==> src/rtl/sim_data_gen_sched.sv <==
// Purpose : burst scheduler for the simulated data generator on the DDR FIFO write path.
// Latency : start -> gen_en in 2 cycles when FIFO space is available; all outputs registered.
// Backpr. : a burst is triggered only when fifo_free >= BURST_LEN; otherwise waits in WAIT_SPACE.
//
// Ports:
//   clk, rst_n          clock and synchronous active-low reset
//   start, stop         run control pulses (start honoured in IDLE only, stop ends after current burst)
//   cfg_burst_num       bursts per run, 0 = continuous; latched on accepted start
//   cfg_gap             idle cycles after each burst; latched on accepted start
//   fifo_free           free entries in the downstream FIFO
//   gen_en / gen_valid  one-cycle enable pulse to the generator / returned valid beats
//   busy, done          not-IDLE indicator / one-cycle completion pulse
//   err_timeout         sticky: generator stalled mid-burst
//   err_spurious        sticky: gen_valid seen while no burst was being collected
//   burst_cnt           bursts completed since the last accepted start (saturating)
module sim_data_gen_sched #(
    parameter int BURST_LEN = 256,
    parameter int FREE_W    = 16,
    parameter int GAP_W     = 16,
    parameter int CNT_W     = 16,
    parameter int TIMEOUT   = 1024
) (
    input  logic              clk,
    input  logic              rst_n,
    input  logic              start,
    input  logic              stop,
    input  logic [CNT_W-1:0]  cfg_burst_num,
    input  logic [GAP_W-1:0]  cfg_gap,
    input  logic [FREE_W-1:0] fifo_free,
    output logic              gen_en,
    input  logic              gen_valid,
    output logic              busy,
    output logic              done,
    output logic              err_timeout,
    output logic              err_spurious,
    output logic [CNT_W-1:0]  burst_cnt
);

    localparam int BEAT_W = $clog2(BURST_LEN + 1);
    localparam int TMO_W  = $clog2(TIMEOUT + 1);

    localparam logic [FREE_W-1:0] BURST_FREE = FREE_W'(BURST_LEN);
    localparam logic [BEAT_W-1:0] BEAT_LAST  = BEAT_W'(BURST_LEN);
    localparam logic [TMO_W-1:0]  TMO_LIM    = TMO_W'(TIMEOUT);

    typedef enum logic [2:0] {
        IDLE,
        WAIT_SPACE,
        TRIG,
        COLLECT,
        GAP,
        DONE
    } state_t;

    state_t            state_q, state_d;
    logic [CNT_W-1:0]  cfg_burst_num_q, cfg_burst_num_d;
    logic [GAP_W-1:0]  cfg_gap_q, cfg_gap_d;
    logic [GAP_W-1:0]  gap_cnt_q, gap_cnt_d;
    logic [BEAT_W-1:0] beat_cnt_q, beat_cnt_d;
    logic [TMO_W-1:0]  tmo_cnt_q, tmo_cnt_d;
    logic [CNT_W-1:0]  burst_cnt_q, burst_cnt_d;
    logic              stop_pending_q, stop_pending_d;
    logic              gen_en_q, gen_en_d;
    logic              busy_q, busy_d;
    logic              done_q, done_d;
    logic              err_timeout_q, err_timeout_d;
    logic              err_spurious_q, err_spurious_d;

    // Scratch values for the COLLECT decision.
    logic              stop_req;
    logic [BEAT_W-1:0] beat_next;
    logic [TMO_W-1:0]  tmo_next;
    logic [CNT_W-1:0]  burst_next;

    always_comb begin
        state_d         = state_q;
        cfg_burst_num_d = cfg_burst_num_q;
        cfg_gap_d       = cfg_gap_q;
        gap_cnt_d       = gap_cnt_q;
        beat_cnt_d      = beat_cnt_q;
        tmo_cnt_d       = tmo_cnt_q;
        burst_cnt_d     = burst_cnt_q;
        err_timeout_d   = err_timeout_q;
        err_spurious_d  = err_spurious_q;
        gen_en_d        = 1'b0;

        // A stop arriving in the same cycle as a decision is acted on at once.
        stop_req       = stop_pending_q | stop;
        stop_pending_d = stop_pending_q | (stop && (state_q != IDLE));

        beat_next  = beat_cnt_q + 1'b1;
        tmo_next   = tmo_cnt_q + 1'b1;
        burst_next = (&burst_cnt_q) ? burst_cnt_q : burst_cnt_q + 1'b1;

        case (state_q)
            IDLE: begin
                if (start) begin
                    cfg_burst_num_d = cfg_burst_num;
                    cfg_gap_d       = cfg_gap;
                    burst_cnt_d     = '0;
                    err_timeout_d   = 1'b0;
                    err_spurious_d  = 1'b0;
                    stop_pending_d  = 1'b0;
                    state_d         = WAIT_SPACE;
                end
            end
            WAIT_SPACE: begin
                if (stop_req) begin
                    state_d = DONE;
                end else if (fifo_free >= BURST_FREE) begin
                    gen_en_d = 1'b1;
                    state_d  = TRIG;
                end
            end
            TRIG: begin
                beat_cnt_d = '0;
                tmo_cnt_d  = '0;
                state_d    = COLLECT;
            end
            COLLECT: begin
                if (gen_valid) begin
                    beat_cnt_d = beat_next;
                    tmo_cnt_d  = '0;
                    if (beat_next == BEAT_LAST) begin
                        burst_cnt_d = burst_next;
                        if (stop_req || ((cfg_burst_num_q != '0) && (burst_next == cfg_burst_num_q))) begin
                            state_d = DONE;
                        end else if (cfg_gap_q != '0) begin
                            gap_cnt_d = '0;
                            state_d   = GAP;
                        end else begin
                            state_d = WAIT_SPACE;
                        end
                    end
                end else begin
                    tmo_cnt_d = tmo_next;
                    if (tmo_next == TMO_LIM) begin
                        err_timeout_d = 1'b1;
                        state_d       = DONE;
                    end
                end
            end
            GAP: begin
                if (stop_req) begin
                    state_d = DONE;
                end else if (gap_cnt_q == cfg_gap_q - 1'b1) begin
                    state_d = WAIT_SPACE;
                end else begin
                    gap_cnt_d = gap_cnt_q + 1'b1;
                end
            end
            DONE: begin
                stop_pending_d = 1'b0;
                state_d        = IDLE;
            end
            default: state_d = IDLE;
        endcase

        // Applied after the start clear so a beat coinciding with start is still flagged.
        if (gen_valid && (state_q != COLLECT)) begin
            err_spurious_d = 1'b1;
        end

        busy_d = (state_d != IDLE);
        done_d = (state_d == DONE);
    end

    always_ff @(posedge clk) begin
        if (!rst_n) begin
            state_q         <= IDLE;
            cfg_burst_num_q <= '0;
            cfg_gap_q       <= '0;
            gap_cnt_q       <= '0;
            beat_cnt_q      <= '0;
            tmo_cnt_q       <= '0;
            burst_cnt_q     <= '0;
            stop_pending_q  <= 1'b0;
            gen_en_q        <= 1'b0;
            busy_q          <= 1'b0;
            done_q          <= 1'b0;
            err_timeout_q   <= 1'b0;
            err_spurious_q  <= 1'b0;
        end else begin
            state_q         <= state_d;
            cfg_burst_num_q <= cfg_burst_num_d;
            cfg_gap_q       <= cfg_gap_d;
            gap_cnt_q       <= gap_cnt_d;
            beat_cnt_q      <= beat_cnt_d;
            tmo_cnt_q       <= tmo_cnt_d;
            burst_cnt_q     <= burst_cnt_d;
            stop_pending_q  <= stop_pending_d;
            gen_en_q        <= gen_en_d;
            busy_q          <= busy_d;
            done_q          <= done_d;
            err_timeout_q   <= err_timeout_d;
            err_spurious_q  <= err_spurious_d;
        end
    end

    assign gen_en       = gen_en_q;
    assign busy         = busy_q;
    assign done         = done_q;
    assign err_timeout  = err_timeout_q;
    assign err_spurious = err_spurious_q;
    assign burst_cnt    = burst_cnt_q;

endmodule

==> config.mk <==
export PLATFORM = asap7
export DESIGN_NAME = sim_data_gen_sched
export DESIGN_NICKNAME = d
export VERILOG_FILES = /design/src/rtl/sim_data_gen_sched.sv
export SDC_FILE = /design/constraint.sdc
export NUM_CORES = 1
export LEC_CHECK = 0
export BUFFER_PORTS_ARGS = -buffer_cell BUFx2_ASAP7_75t_R
export CAP_MARGIN = 25
export CORE_MARGIN = 0.75
export CORE_UTILIZATION = 45
export CORNER = WC
export CTS_CLUSTER_DIAMETER = 20
export DETAILED_ROUTE_END_ITERATION = 10
export PLACE_DENSITY = 0.64
export SYNTH_ARGS = -nofsm -noshare
export SYNTH_HDL_FRONTEND = slang
export SYNTH_SLANG_ARGS = --single-unit
==> constraint.sdc <==
# times in ps, capacitances in fF
create_clock -name clk -period 970 [get_ports clk]
set_input_delay 194 -clock clk [delete_from_list [all_inputs] [get_ports clk]]
set_output_delay 194 -clock clk [all_outputs]
set_load 2 [all_outputs]
==> asap7_excerpts/config.mk <==
# Excerpt of asap7/config.mk
# A value set with ?= is a default, which the design's own settings replace.
export DONT_USE_CELLS          = *x1p*_ASAP7* *xp*_ASAP7*
export DONT_USE_CELLS          += SDF* ICG*
export MIN_ROUTING_LAYER       ?= M2
export MIN_CLK_ROUTING_LAYER   ?= M4
export MAX_ROUTING_LAYER       ?= M7
==> asap7_excerpts/tech.lef <==
# Excerpt of asap7/lef/asap7_tech_1x_201209.lef
LAYER M2
  TYPE ROUTING ;
  DIRECTION HORIZONTAL ;
  WIDTH 0.018 ;
  PITCH 0.045 0.036 ;
END M2
LAYER M3
  TYPE ROUTING ;
  DIRECTION VERTICAL ;
  PITCH 0.036 ;
  WIDTH 0.018 ;
END M3
LAYER M4
  TYPE ROUTING ;
  DIRECTION HORIZONTAL ;
  PITCH 0.048 ;
  WIDTH 0.024 ;
END M4
LAYER M5
  TYPE ROUTING ;
  DIRECTION VERTICAL ;
  PITCH 0.048 ;
  WIDTH 0.024 ;
END M5
LAYER M6
  TYPE ROUTING ;
  DIRECTION HORIZONTAL ;
  PITCH 0.064 ;
  WIDTH 0.032 ;
END M6
LAYER M7
  TYPE ROUTING ;
  DIRECTION VERTICAL ;
  PITCH 0.064 ;
  WIDTH 0.032 ;
  TYPE ROUTING ;
  DIRECTION VERTICAL ;
END M7
# Excerpt of asap7/lef/asap7sc7p5t_28_R_1x_220121a.lef
SITE asap7sc7p5t
  CLASS CORE ;
  SIZE 0.054 BY 0.270 ;
END asap7sc7p5t
==> asap7_excerpts/setRC.tcl <==
# Excerpt of asap7/setRC.tcl
# Resistance in kohm and capacitance in fF, per um of wire. Final timing uses extracted values instead.
set_layer_rc -layer M2 -resistance 4.62311E-02 -capacitance 1.84542E-01
set_layer_rc -layer M3 -resistance 3.63251E-02 -capacitance 1.53955E-01
set_layer_rc -layer M4 -resistance 2.03083E-02 -capacitance 1.89434E-01
set_layer_rc -layer M5 -resistance 1.93005E-02 -capacitance 1.71593E-01
set_layer_rc -layer M6 -resistance 1.18619E-02 -capacitance 1.76146E-01
set_layer_rc -layer M7 -resistance 1.25311E-02 -capacitance 1.47030E-01
set_wire_rc -signal -resistance 3.23151E-02 -capacitance 1.73323E-01
set_wire_rc -clock -resistance 5.13971E-02 -capacitance 1.44549E-01
==> asap7_excerpts/cells.lib <==
/* Parts of the Liberty data used for synthesis and timing (excerpt, values as in the source).
   Cells: for some kinds of gate, the type with the most instances after synthesis of run 1. Some
   cells of the worst setup path after synthesis of run 1 are included. Delay tables are given for
   some arcs of that path. Where several tables fit an arc's edges, the slowest sets its delay;
   tables that set no delay on this path are left out. Further tables are examples, with their first
   few index points only. Units and nominal conditions, the same in each file, are given once. Other
   cells, attributes and tables are omitted. */
/* asap7/lib/NLDM/asap7sc7p5t_AO_RVT_SS_nldm_211120.lib.gz */
library (asap7sc7p5t_AO_RVT_SS_nldm_211120) {
  delay_model : table_lookup;
  capacitive_load_unit (1,ff);
  leakage_power_unit : "1pW";
  time_unit : "1ps";
  voltage_unit : "1V";
  nom_temperature : 100;
  nom_voltage : 0.63;
  operating_conditions (PVT_0P63V_100C) {
    process : 1;
    temperature : 100;
    voltage : 0.63;
  }
  lu_table_template (delay_template_7x7_x1) {
    variable_1 : input_net_transition;
    variable_2 : total_output_net_capacitance;
  }
  cell (AO22x1_ASAP7_75t_R) {
    area : 0.13122;
    pin (Y) {
      direction : output;
      function : "(A1 * A2) + (B1 * B2)";
      timing () {
        related_pin : "B2";
        timing_sense : positive_unate;
        timing_type : combinational;
        when : "(!A1 * A2 * B1)";
        cell_rise (delay_template_7x7_x1) {
          index_1 ("5, 10, 20, 40, 80, 160, 320");
          index_2 ("0.72, 1.44, 2.88, 5.76, 11.52, 23.04, 46.08");
          values ( \
            "29.6358, 35.2958, 45.2836, 64.0879, 101.05, 174.707, 321.846", \
            "31.2713, 36.9516, 46.8446, 65.7636, 102.615, 176.312, 323.458", \
            "34.4405, 40.0802, 50.075, 68.8974, 105.882, 179.548, 326.69", \
            "40.7423, 46.3818, 56.3882, 75.2329, 112.244, 185.921, 333.075", \
            "50.1679, 56.0245, 66.2228, 85.2236, 122.239, 195.91, 343.079", \
            "63.289, 69.3753, 79.7923, 98.8518, 136.154, 209.951, 357.073", \
            "81.222, 87.9933, 98.8727, 118.082, 155.299, 229.341, 376.766" \
          );
        }
      }
    }
    pin (A1) {
      direction : input;
      capacitance : 0.347415;
    }
    pin (A2) {
      direction : input;
      capacitance : 0.380679;
    }
    pin (B1) {
      direction : input;
      capacitance : 0.36981;
    }
    pin (B2) {
      direction : input;
      capacitance : 0.395381;
    }
  }
}
/* asap7/lib/NLDM/asap7sc7p5t_INVBUF_RVT_SS_nldm_220122.lib.gz */
library (asap7sc7p5t_INVBUF_RVT_SS_nldm_211120) {
  power_lut_template (power_template_7x7_x1) {
    variable_1 : input_transition_time;
    variable_2 : total_output_net_capacitance;
  }
  cell (BUFx2_ASAP7_75t_R) {
    area : 0.0729;
    leakage_power () {
      value : 1885.9;
    }
    pin (Y) {
      direction : output;
      function : "A";
      internal_power () {
        related_pin : "A";
        rise_power (power_template_7x7_x1) {
          index_1 ("5, 10");
          index_2 ("1.44, 2.88, 5.76");
          values ( \
            "0.136934, 0.143171, 0.148052", \
            "0.135041, 0.141069, 0.146002" \
          );
        }
      }
    }
    pin (A) {
      direction : input;
      capacitance : 0.5065;
    }
  }
  cell (INVx1_ASAP7_75t_R) {
    area : 0.04374;
    leakage_power () {
      value : 707.158;
    }
    pin (Y) {
      direction : output;
      function : "!A";
    }
    pin (A) {
      direction : input;
      capacitance : 0.578766;
    }
  }
}
/* asap7/lib/NLDM/asap7sc7p5t_SEQ_RVT_SS_nldm_220123.lib */
library (asap7sc7p5t_SEQ_RVT_SS_nldm_220123) {
  power_lut_template (passive_power_template_7x1) {
    variable_1 : input_transition_time;
  }
  cell (DFFHQNx1_ASAP7_75t_R) {
    area : 0.2916;
    leakage_power () {
      value : 3148.24;
    }
    pin (QN) {
      direction : output;
      function : "IQN";
    }
    pin (CLK) {
      direction : input;
      capacitance : 0.446638;
      internal_power () {
        when : "(!D * !QN)";
        fall_power (passive_power_template_7x1) {
          index_1 ("5, 10, 20");
          values ( \
            "0.451302, 0.449199, 0.445102" \
          );
        }
      }
    }
    pin (D) {
      direction : input;
      capacitance : 0.524726;
    }
    ff (IQN,IQNN) {
      clocked_on : "CLK";
      next_state : "!D";
    }
  }
}
/* asap7/lib/NLDM/asap7sc7p5t_SIMPLE_RVT_SS_nldm_211120.lib.gz */
library (asap7sc7p5t_SIMPLE_RVT_SS_nldm_211120) {
  lu_table_template (delay_template_7x7_x1) {
    variable_1 : input_net_transition;
    variable_2 : total_output_net_capacitance;
  }
  cell (NAND3x2_ASAP7_75t_R) {
    area : 0.2916;
    pin (Y) {
      direction : output;
      function : "(!A) + (!B) + (!C)";
      timing () {
        related_pin : "B";
        timing_sense : negative_unate;
        timing_type : combinational;
        cell_rise (delay_template_7x7_x1) {
          index_1 ("5, 10, 20, 40, 80, 160, 320");
          index_2 ("1.44, 2.88, 5.76, 11.52, 23.04, 46.08, 92.16");
          values ( \
            "18.2366, 23.0944, 32.6103, 51.3661, 88.4778, 162.693, 310.964", \
            "19.8381, 24.7408, 34.3078, 53.1227, 90.3288, 164.455, 312.751", \
            "23.1316, 28.1018, 37.749, 56.4426, 93.7133, 167.827, 316.14", \
            "30.3091, 35.4245, 44.7999, 63.8473, 100.914, 175.268, 323.544", \
            "40.782, 47.8488, 59.6118, 78.7595, 115.672, 189.942, 338.494", \
            "55.6548, 65.2852, 81.3634, 106.662, 146.362, 220.835, 368.223", \
            "77.7282, 90.4209, 111.927, 146.682, 200.712, 282.045, 429.446" \
          );
        }
      }
    }
    pin (A) {
      direction : input;
      capacitance : 2.46724;
    }
    pin (B) {
      direction : input;
      capacitance : 2.40927;
    }
    pin (C) {
      direction : input;
      capacitance : 2.20627;
    }
  }
}
## Cells and area after synthesis of run 1, for the excerpt's cell types

Instances and area:

| cell | count | area of all instances (µm²) |
|---|---|---|
| DFFHQNx1 | 93 | 27.119 |
| BUFx2 | 66 | 4.811 |
| INVx1 | 56 | 2.449 |
| AO22x1 | 2 | 0.262 |
| NAND3x2 | 1 | 0.292 |
| types not in the excerpt (40) | 493 | 51.919 |
| all cells | 711 | 86.853 |

## Worst setup path after synthesis of run 1, arc by arc

No wires, ideal clock.

| start of the path | value |
|---|---|
| kind | flip-flop to flip-flop |
| launch clock arrival | 0.0 ps |

Arcs:

| cell | timing arc | edge in and out | input slew (ps) | fanout | load (fF) | arc delay (ps) | arrival at the output (ps) |
|---|---|---|---|---|---|---|---|
| DFFHQNx1 | CLK -> QN | rise -> fall | 0.0 | 1 | 0.95 | 69.8 | 69.8 |
| BUFx4f | A -> Y | fall -> fall | 33.6 | 7 | 4.59 | 38.9 | 108.7 |
| OR5x2 | A -> Y | fall -> fall | 19.1 | 4 | 2.11 | 80.7 | 189.4 |
| BUFx2 | A -> Y | fall -> fall | 36.7 | 10 | 7.75 | 56.3 | 245.7 |
| NOR2x1 | A -> Y | fall -> rise | 45.2 | 8 | 4.46 | 49.0 | 294.6 |
| AO22x1 | B2 -> Y | rise -> rise | 71.6 | 1 | 0.90 | 49.6 | 344.3 |
| XOR2x2 | B -> Y | rise -> fall | 23.8 | 1 | 0.43 | 40.9 | 385.2 |
| OR5x1 | C -> Y | fall -> fall | 14.0 | 2 | 1.02 | 71.9 | 457.1 |
| OR4x2 | C -> Y | fall -> fall | 29.5 | 2 | 2.82 | 81.1 | 538.2 |
| NAND3x2 | B -> Y | fall -> rise | 35.7 | 6 | 3.34 | 35.4 | 573.6 |
| BUFx6f | A -> Y | rise -> rise | 44.5 | 10 | 4.65 | 36.0 | 609.6 |
| AO221x1 | C -> Y | rise -> rise | 18.3 | 1 | 0.51 | 28.6 | 638.2 |
| AND3x2 | B -> Y | rise -> rise | 18.7 | 1 | 0.52 | 39.8 | 678.0 |

| at the end point | value |
|---|---|
| arrival | 678.0 ps |
| data required time | 940.9 ps |
| setup slack | 262.9 ps |

==> impl_results.md, run 1 <==
* Worst path required time at 1047 ps
* Worst vdd ir at between 0.9 and 1 mV
* Worst setup slack after layout at 118.3 ps
* DIE AREA at roughly 240 um^2
* CP endpoint kind: register
* Synth warnings at 1
* Global placer's final weighted congestion at between 0.5 and 0.6
* Synth async-reset ratio at 0%
* # rows at 51
* Pre-Repair DR Iteration Count at 4
* Die W at 15.39 um
* #FFs+latches synth at slightly above 90
* Post-CTS Hold Buffers at 0
* Slew @ Worst Pin at 250.6 ps
* Beginning of the worst hold path: beat_cnt_q[7]$_SDFFE_PN0P_
* Syn nets at between 700 and 800
* N_diodes at 0
* Crit Path Max Fanout at 15
* Hold Fails Final Rpt at 0
* Leakage at roughly 1.1 uW
* Fin crit period at ~850 ps
* Antenna violation net count after detailed routing at 0
* # H-tree levels at 3
* Height of the die at about 15 um
* Ports at 74
* Post-route clock skew at just over 7 ps
* Area contributors post-synth: DFFHQNx1 31%, OA21x2 5.8%, BUFx2 5.5%
* Share of cells above drive strength 1 at about two fifths
* WL/cell at about 2.0 um
* DP Wirelength at between 1000 and 1500 um
* Via-to-Cell Ratio at 7.576
* Total GRT Usage at ~8.5%
* P per Cell Area at between 3000 and 4000 mW/mm^2
* Sequential cell area at 27.12 um^2
* Crit Path Class: register to register
* Root buf cell: BUFx4
* Main synth FF type: DFFHQNx1
* Min-delay worst type: register to register
* TritonCTS clock tree: built
* Top cells by count, synth: 93 x DFFHQNx1, 66 x BUFx2, 56 x INVx1, 55 x AND3x1, 49 x OA21x2
* Total grt overflow at 0
* Final setup vio count at 0
* Status: complete, no violations
* Cts repair resizes at 0
* Synthesized area at between 80 and 90 um^2
* Syn-to-layout area delta at 3.878%
* Leading area contributor after synthesis: DFFHQNx1
* Vias in the first global route at around 5,800
* Max cap viols at 0
* # clock sinks at 93
* Total negative slack at 0 ps
* Clock Latency Late Sink at 98 ps
* Cell with the most instances after synthesis: DFFHQNx1
* Initial DRC count at ~140
* Nets@finish at roughly 770
* Max frequency at roughly 1200 MHz
* Reg2Reg Depth at 9
* Post-Syn Instances at just over 700
* Layout fillers at approximately 1,000
* Critical Path AT at between 900 and 1000 ps
* Routed WL at about 1700 um
* Core ar. at about 190 um^2
* Place WS at 132.9 ps
* Largest net degree at the start of global routing at 44
* Clock buffer depth at 2
* RR Startpoint: burst_cnt[0]$_SDFFE_PN0P_
* Hold EP: beat_cnt_q[7]$_SDFFE_PN0P_
* Post-route clock period utilization at roughly 88%
* Post-CTS Setup Bufs at 0
* Area of the multi-input gates at between 50 and 60 um^2
* First-pass GRT wire length at between 2000 and 3000 um
* Synth cell types at 45
* R2r setup slk at around 120 ps
* R2R Path End: gap_cnt_q[12]$_SDFFE_PN0P_
* Slew headroom at a little over a fifth
* CTS Buf Count at 9
* Critical Path Source Type: register
* IO Port Bufs at 65
* Vias post-DR at between 6,000 and 7,000
* Effective utilization at floorplan at around 45%
* Pins Over Slew Limit at 0
* Avg Cell Area, Syn at 0.1222 um^2
* RSZ-0062 raised after global routing: false
* Post-synthesis sequential area ratio at roughly 31%
* Top-area cell type share of the netlist area at 31.22%
* Clock slew at reported path FFs at 44 ps
* Hold depth at 1
* Residual DRC at 0
==> area by class of cell <==
cell class / count / share of cell area (%)
multi-input cells: 482 / 56.21
flip-flops and latches: 93 / 30.06
repair buffers: 69 / 5.608
well taps: 102 / 3.297
inverters: 57 / 2.780
clock buffers: 13 / 1.729
clock inverters: 3 / 0.3232
==> how the worst max path moves through the flow <==
stage                                          from                          to  slack [ps]
final                     burst_cnt[0]$_SDFFE_PN0P_  gap_cnt_q[12]$_SDFFE_PN0P_         118
after global routing      burst_cnt[0]$_SDFFE_PN0P_  gap_cnt_q[12]$_SDFFE_PN0P_          99
after CTS                 burst_cnt[0]$_SDFFE_PN0P_  gap_cnt_q[12]$_SDFFE_PN0P_         125
after detailed placement  burst_cnt[0]$_SDFFE_PN0P_  gap_cnt_q[12]$_SDFFE_PN0P_         133
after global placement    burst_cnt[0]$_SDFFE_PN0P_   gap_cnt_q[9]$_SDFFE_PN0P_         138
after floorplan           burst_cnt[0]$_SDFFE_PN0P_  gap_cnt_q[11]$_SDFFE_PN0P_         263
==> through the flow <==
stage	instance area [um^2]	cells	util (%)	hold WS, ps	power (uW)
after global placement	88.37	803	46.24	85.12	253.4
after floorplan	86.85	711	-	81.27	251.9
final	90.22	819	47.21	85.84	306.8
after detailed placement	88.37	803	46.24	86.76	254.3
after CTS	90.22	819	47.21	87.09	308.0
after global routing	90.22	819	47.21	88.56	317.7
==> critical path: stages, from the launching register on <==
cell,delay [ps]
DFFHQNx1,118
OR5x2,129
OR4x1,142
NAND2x1,60
XNOR2x2,64
OR5x1,74
OR4x2,83
NAND3x2,58
AO221x1,52
AND3x2,42
==> kinds of logic (layout without fill, tap and decap cells) <==
family          Yosys count  after routing  synth area share (%)
xor+xnor                 31             31                 5.724
flops                    93             93                 31.22
simple gates            274            274                 29.60
compound gates          177            177                 23.07
buf+inv                 136            142                 10.39
==> layer usage <==
layer	vias up	wire, um	global-route usage (%)
M1	2467	-	-
M2	3384	680	19.40
M3	301	823	17.35
M4	53	113	2.193
M5	0	48	2.234
M6	0	0	0
M7	-	0	0
==> registers in the layout, summed over array words and instances, names as in the netlist <==
name             cells
tmo_cnt_q           11
err_spurious         1
cfg_burst_num_q     16
cfg_gap_q           16
burst_cnt           16
err_timeout          1
beat_cnt_q           9
gen_en               1
state_q              3
done                 1
stop_pending_q       1
busy                 1
gap_cnt_q           16
==> report_power, final <==
part	switching (uW)	leakage (uW)	internal, uW
combinational	58.2	0.861	66.6
clock	31.7	0.0321	24.3
sequential	13.6	0.244	111
total	103	1.14	202
==> cells in the final DEF, fill, tap and decap left out, drive strengths merged, types with 4 or more instances in the layout <==
cell type / synthesis / final
AND2: 24 / 24
OA21: 49 / 49
OR2: 28 / 28
BUF: 79 / 82
DFFHQN: 93 / 93
AO32: 4 / 4
AO21: 29 / 29
NAND2: 43 / 43
NOR3: 4 / 4
OAI21: 10 / 10
XOR2: 10 / 10
OR5: 11 / 11
INV: 57 / 60
OR4: 20 / 20
AO221: 12 / 12
OR3: 26 / 26
OA211: 40 / 40
NOR2: 36 / 36
AND3: 62 / 62
XNOR2: 21 / 21
AND4: 16 / 16
AOI21: 23 / 23
No activity file was read; power rests on OpenSTA's default activity.
==> run 2, diff against run 1 <==
ABC_AREA = 1   (was unset)
CORE_UTILIZATION = 50   (was 45)
PLACE_DENSITY = 0.69   (was 0.64)
==> impl_results.md, run 2 <==
* Ports at 74
* Crit Path Max Fanout at 12
* Post-route clock period utilization at just over 80%
* Pre-Repair DR Iteration Count at 4
* Initial DRC count at between 100 and 150
* Top cells by count, synth: 111 x INVx1, 106 x NAND2x1, 93 x DFFHQNx1, 72 x NOR2x1, 49 x BUFx2
* Core ar. at roughly 190 um^2
* Compound-Gate Fraction of Synth Area at approximately 25%
* Synth cell types at 37
* DIE AREA at approximately 240 um^2
* Global placer's final weighted congestion at 0.5494
* Post-Syn Instances at approximately 820
* Critical Path AT at approximately 860 ps
* Critical Path Source Type: register
* Effective utilization at floorplan at between 50 and 60%
* Max cap viols at 0
* #FFs+latches synth at 93
* Synth async-reset ratio at 0%
* N_diodes at 0
* Worst path required time at between 1000 and 1500 ps
* DP Wirelength at between 1000 and 1500 um
* Final setup vio count at 0
* Max stage delay on crit path at approximately 110 ps
* Die W at around 15 um
* Clock slew at reported path FFs at around 43 ps
* Via-to-Cell Ratio at ~7
* Main synth FF type: DFFHQNx1
* Cts repair resizes at 0
* Hold Fails Final Rpt at 0
* Vias post-DR at between 6,000 and 7,000
* Pins Over Slew Limit at 0
* # clock sinks at 93
* Status: complete, no violations
* Post-route clock skew at just over 8 ps
* # H-tree levels at 3
* Min-delay worst type: register to register
* Total GRT Usage at approximately a tenth
* Post-synthesis sequential area ratio at between 20% and 30%
* Placed cells at 936
* Worst vdd ir at ~1.1 mV
* CTS Buf Count at 9
* Syn nets at about 870
* Antenna violation net count after detailed routing at 0
* Largest family of logic cells by synthesized area: simple AND/OR/NAND/NOR gates
* Commonest non-fill, non-tap cells in the layout: 109 x INVx1, 106 x NAND2x1, 93 x DFFHQNx1
* Leading area contributor after synthesis: DFFHQNx1
* Vias in the first global route at between 6,000 and 7,000
* Total grt overflow at 0
* Share of cells above drive strength 1 at between 20% and 30%
* Xor and xnor area share after synthesis at under 10%
* Layout fillers at ~1,000
* Critical Path, Cell by Cell: NOR2x1, NAND2x2, NOR2x2, NAND2x2, AND2x2, NOR2x1, XOR2x2, NAND3x1, NOR2x1, AOI21x1, NAND2x1, AOI21x1, BUFx6f, BUFx6f, NAND2x1, AOI21x1
* P per Cell Area at around 3700 mW/mm^2
* Leakage at 1.203 uW
* CP endpoint kind: register
* Clock Latency Late Sink at 98 ps
* Synthesized area at approximately 97 um^2
* Post-CTS Hold Buffers at 0
* Power, Total at between 300 and 400 uW
* Syn-to-layout area delta at 5.378%
* Crit Path Class: register to register
* First-pass GRT wire length at 2964 um
* Commonest non-fill, non-tap cell in the layout: INVx1
* Clock buffer depth at 2
* # rows at 51
* Slew @ Worst Pin at 265.9 ps
* Root buf cell: BUFx4
* Routed WL at 1777 um
* Slew headroom at about 17%
* Synth warnings at 1
* Top-area cell type share of the netlist area at between 20 and 30%
* Fin crit period at 790.8 ps
* WL/cell at between 1.5 and 2 um
* Residual DRC at 0
* Total negative slack at 0 ps
* Post-synthesis adder-cell area fraction at 0%
* Simple-gate portion of the synthesized area at 31.64%
* Largest net degree at the start of global routing at between 40 and 50
* Max frequency at ~1300 MHz
* Area contributors post-synth: DFFHQNx1 28%, NAND2x1 9.6%, NOR2x1 6.5%
* RSZ-0062 raised after global routing: false
* Cell with the most instances after synthesis: INVx1
* IO Port Bufs at 65
* Post-CTS Setup Bufs at 0
* Height of the die at between 15 and 20 um
* Crit-path slowest cell: DFFHQNx1
* TritonCTS clock tree: built
* Avg Cell Area, Syn at 0.1182 um^2
* Nets@finish at 898
* Non-Filler Instances at 952
-- run 2: stage by stage --
step                setup slack [ps]  hold WS, ps  area (um^2)  util (%)
detailed placement             194.1        94.27        100.4     52.54
global route                   143.1        97.65        102.3     53.52
floorplan                      335.6        88.16        97.06         -
CTS                            183.3        94.10        102.3     53.52
finish                         179.2        92.04        102.3     53.52
global placement               181.0        91.07        100.1     52.38
-- run 2: metal layers --
layer / vias up / global-route usage (%) / routed length, um
M1: 2698 / - / -
M5: 0 / 2.694 / 47
M3: 287 / 19.22 / 884
M4: 50 / 1.898 / 114
M7: - / 0 / 0
M2: 3587 / 21.55 / 731
M6: 0 / 0 / 0
-- run 2: worst max-delay path: cells and delay by family, from the launching register on --
family,cells,cell delay [ps]
buf+inv,2,84
xor+xnor,1,48
simple gates,10,423
compound gates,3,91
flops,1,108
-- run 2: worst paths after layout --
path | from | endpoint | slack (ps) | cells after the start
min | beat_cnt_q[1]$_SDFFE_PN0P_ | beat_cnt_q[1]$_SDFFE_PN0P_ | 92 | 1
min reg2reg | beat_cnt_q[1]$_SDFFE_PN0P_ | beat_cnt_q[1]$_SDFFE_PN0P_ | 92 | 1
max | burst_cnt[5]$_SDFFE_PN0P_ | gap_cnt_q[2]$_SDFFE_PN0P_ | 179 | 16
max reg2reg | burst_cnt[5]$_SDFFE_PN0P_ | gap_cnt_q[2]$_SDFFE_PN0P_ | 179 | 16
-- run 2: where the power goes --
| part | internal (uW) | total [uW] | switching, uW |
|---|---|---|---|
| sequential | 115 | 133 | 18.1 |
| combinational | 87.0 | 191 | 103 |
| clock | 25.1 | 56.4 | 31.3 |
-- run 2: logic make-up (layout without fill, tap and decap cells) --
group	Yosys count	in the layout
DFF	93	93
AOI/OAI and AO/OA	212	212
xor gates and xnor gates	34	34
and+or+nand+nor	311	311
buffers and inverters	171	200
-- run 2: final cells by class --
cell class | count | area (um^2) | area share (%)
multi-input combinational | 557 | 60.00 | 58.66
sequential | 93 | 27.12 | 26.51
timing repair buffer | 70 | 5.249 | 5.132
inverter | 114 | 5.059 | 4.947
tap | 102 | 2.974 | 2.908
clock buffer | 12 | 1.545 | 1.511
clock inverter | 4 | 0.3353 | 0.3279
==> run 3, diff against run 2 <==
clock period = 760 ps   (was 970 ps; I/O delays follow)
==> impl_results.md, run 3 (synthesized netlist as in run 2, its figures left out) <==
* Clock slew at reported path FFs at 48 ps
* Place WS at about 54 ps
* Core ar. at ~190 um^2
* Max cap viols at 0
* Fin crit period at roughly 720 ps
* Max frequency at between 1000 and 1500 MHz
* Antenna violation net count after detailed routing at 0
* Largest net degree at the start of global routing at 42
* Initial DRC count at 122
* Seq pwr share at roughly 34%
* Total GRT Usage at under 10%
* Global placer's final weighted congestion at roughly 0.54
* Final setup vio count at 0
* Sw frac at about 40%
* Worst setup slack after layout at approximately 39 ps
* Total negative slack at 0 ps
* Pre-Repair DR Iteration Count at 3
* P per Cell Area at about 4800 mW/mm^2
* IO Port Bufs at 65
* Leakage at about 1.2 uW
* Syn-to-layout area delta at 6.279%
* Placed cell areas at approximately 100 um^2
* Effective utilization at floorplan at between 50% and 60%
* Crit Path Class: register to register
* Min-delay worst type: primary input to register
* Die W at around 15 um
* CTS Buf Count at 9
* DP Wirelength at 1364 um
* Design area at around 100 um^2
* Net Sw Power at between 150 and 200 uW
* First-pass GRT wire length at slightly below 3000 um
* # clock sinks at 93
* Post-route clock skew at around 8.8 ps
* Crit Path Max Fanout at 12
* Post-CTS Setup Bufs at 0
* WL/cell at roughly 1.9 um
* Commonest non-fill, non-tap cells in the layout: 109 x INVx1, 106 x NAND2x1, 93 x DFFHQNx1
* Routed M4 length at about 110 um
* Post-CTS Hold Buffers at 0
* Ports at 74
* Post-route clock period utilization at ~95%
* Layout fillers at between 1,000 and 1,500
* Hold Fails Final Rpt at 0
* Total grt overflow at 0
* Critical Path Source Type: register
* RSZ-0062 raised after global routing: false
* Reg2Reg Depth at 15
* Clk network pwr share at approximately 17%
* TritonCTS clock tree: built
* Status: complete, no violations
* Vias in the first global route at 6,427
* # rows at 51
* Slew @ Worst Pin at between 200 and 250 ps
* Cts repair resizes at 0
* Wire length on M2 at between 700 and 800 um
* Worst path required time at slightly above 800 ps
* M3 WL at between 800 and 900 um
* Nets@finish at roughly 900
* Worst Hold Slack at around 82 ps
* Commonest non-fill, non-tap cell in the layout: INVx1
* Combinational power share at approximately half
* # H-tree levels at 3
* Power, Total at a little under 500 uW
* Pins Over Slew Limit at 0
* Clock Latency Late Sink at about 99 ps
* Critical Path AT at ~800 ps
* Internal at roughly 300 uW
* Hold depth at 2
* Height of the die at ~15 um
* N_diodes at 0
* CP endpoint kind: register
* DIE AREA at about 240 um^2
* Clock buffer depth at 2
* Via-to-Cell Ratio at 6.979
* Vias post-DR at ~6,700
* Share of cells above drive strength 1 at approximately 29%
* Slew headroom at 30.61%
* Residual DRC at 0
* Routed WL at between 1500 and 2000 um
* Worst vdd ir at 1.335 mV
* Root buf cell: BUFx4
-- run 3: cell types whose count changed in the layout (fill, tap and decap cells not counted), moves of 2 or more --
cell | before | now
BUFx2 | 69 | 71
BUFx3 | 0 | 2
INVx3 | 3 | 1
INVx5 | 0 | 2
-- run 3: final timing paths --
check                                                         to                  startpoint  slack [ps]
worst max-delay path                   gap_cnt_q[2]$_SDFFE_PN0P_  burst_cnt[12]$_SDFFE_PN0P_          39
worst min-delay path            cfg_burst_num_q[11]$_SDFFE_PN0P_           cfg_burst_num[11]          82
worst max register to register         gap_cnt_q[2]$_SDFFE_PN0P_  burst_cnt[12]$_SDFFE_PN0P_          39
worst min register to register        beat_cnt_q[1]$_SDFFE_PN0P_  beat_cnt_q[1]$_SDFFE_PN0P_          94
-- run 3: routing by layer --
| layer | global-route usage (%) | vias up |
|---|---|---|
| M7 | 0 | - |
| M6 | 0 | 0 |
| M5 | 2.506 | 2 |
| M4 | 1.800 | 54 |
| M3 | 19.13 | 292 |
| M2 | 21.51 | 3618 |
| M1 | - | 2706 |
-- run 3: layout make-up --
type / count / area (um^2) / area share [%]
well taps: 102 / 2.974 / 2.883
clock buffers: 12 / 1.866 / 1.809
clock inverters: 4 / 0.5978 / 0.5795
inverters: 114 / 5.059 / 4.905
repair buffers: 74 / 5.540 / 5.371
flip-flops and latches: 93 / 27.12 / 26.29
multi-input cells: 557 / 60.00 / 58.16
-- run 3: critical path, cell delays in order, from the launching register on --
cell and delay (ps):
DFFHQNx1 122, NOR2x2 46, NAND2x1 38, NOR2x2 37, NAND2x2 70, AND2x2 53, NOR2x1 24, XOR2x2 48
NAND3x1 28, NOR2x1 29, AOI21x1 23, NAND2x1 18, AOI21x1 50, BUFx6f 58, NAND2x1 20, AOI21x1 20
-- run 3: stage by stage --
step	instances	utilization, %
2_1_floorplan	821	-
3_3_place_gp	940	52.69
3_5_place_dp	940	52.69
4_1_cts	956	53.98
5_1_grt	956	53.98
6_report	956	53.98
-- run 3: power groups by stage --
stage          combinational [uW]  sequential (uW)  clock [uW]
2_1_floorplan                 231              169           0
3_3_place_gp                  240              175           0
3_5_place_dp                  242              175           0
4_1_cts                       243              170        84.0
5_1_grt                       255              172        87.1
6_report                      243              170        82.8
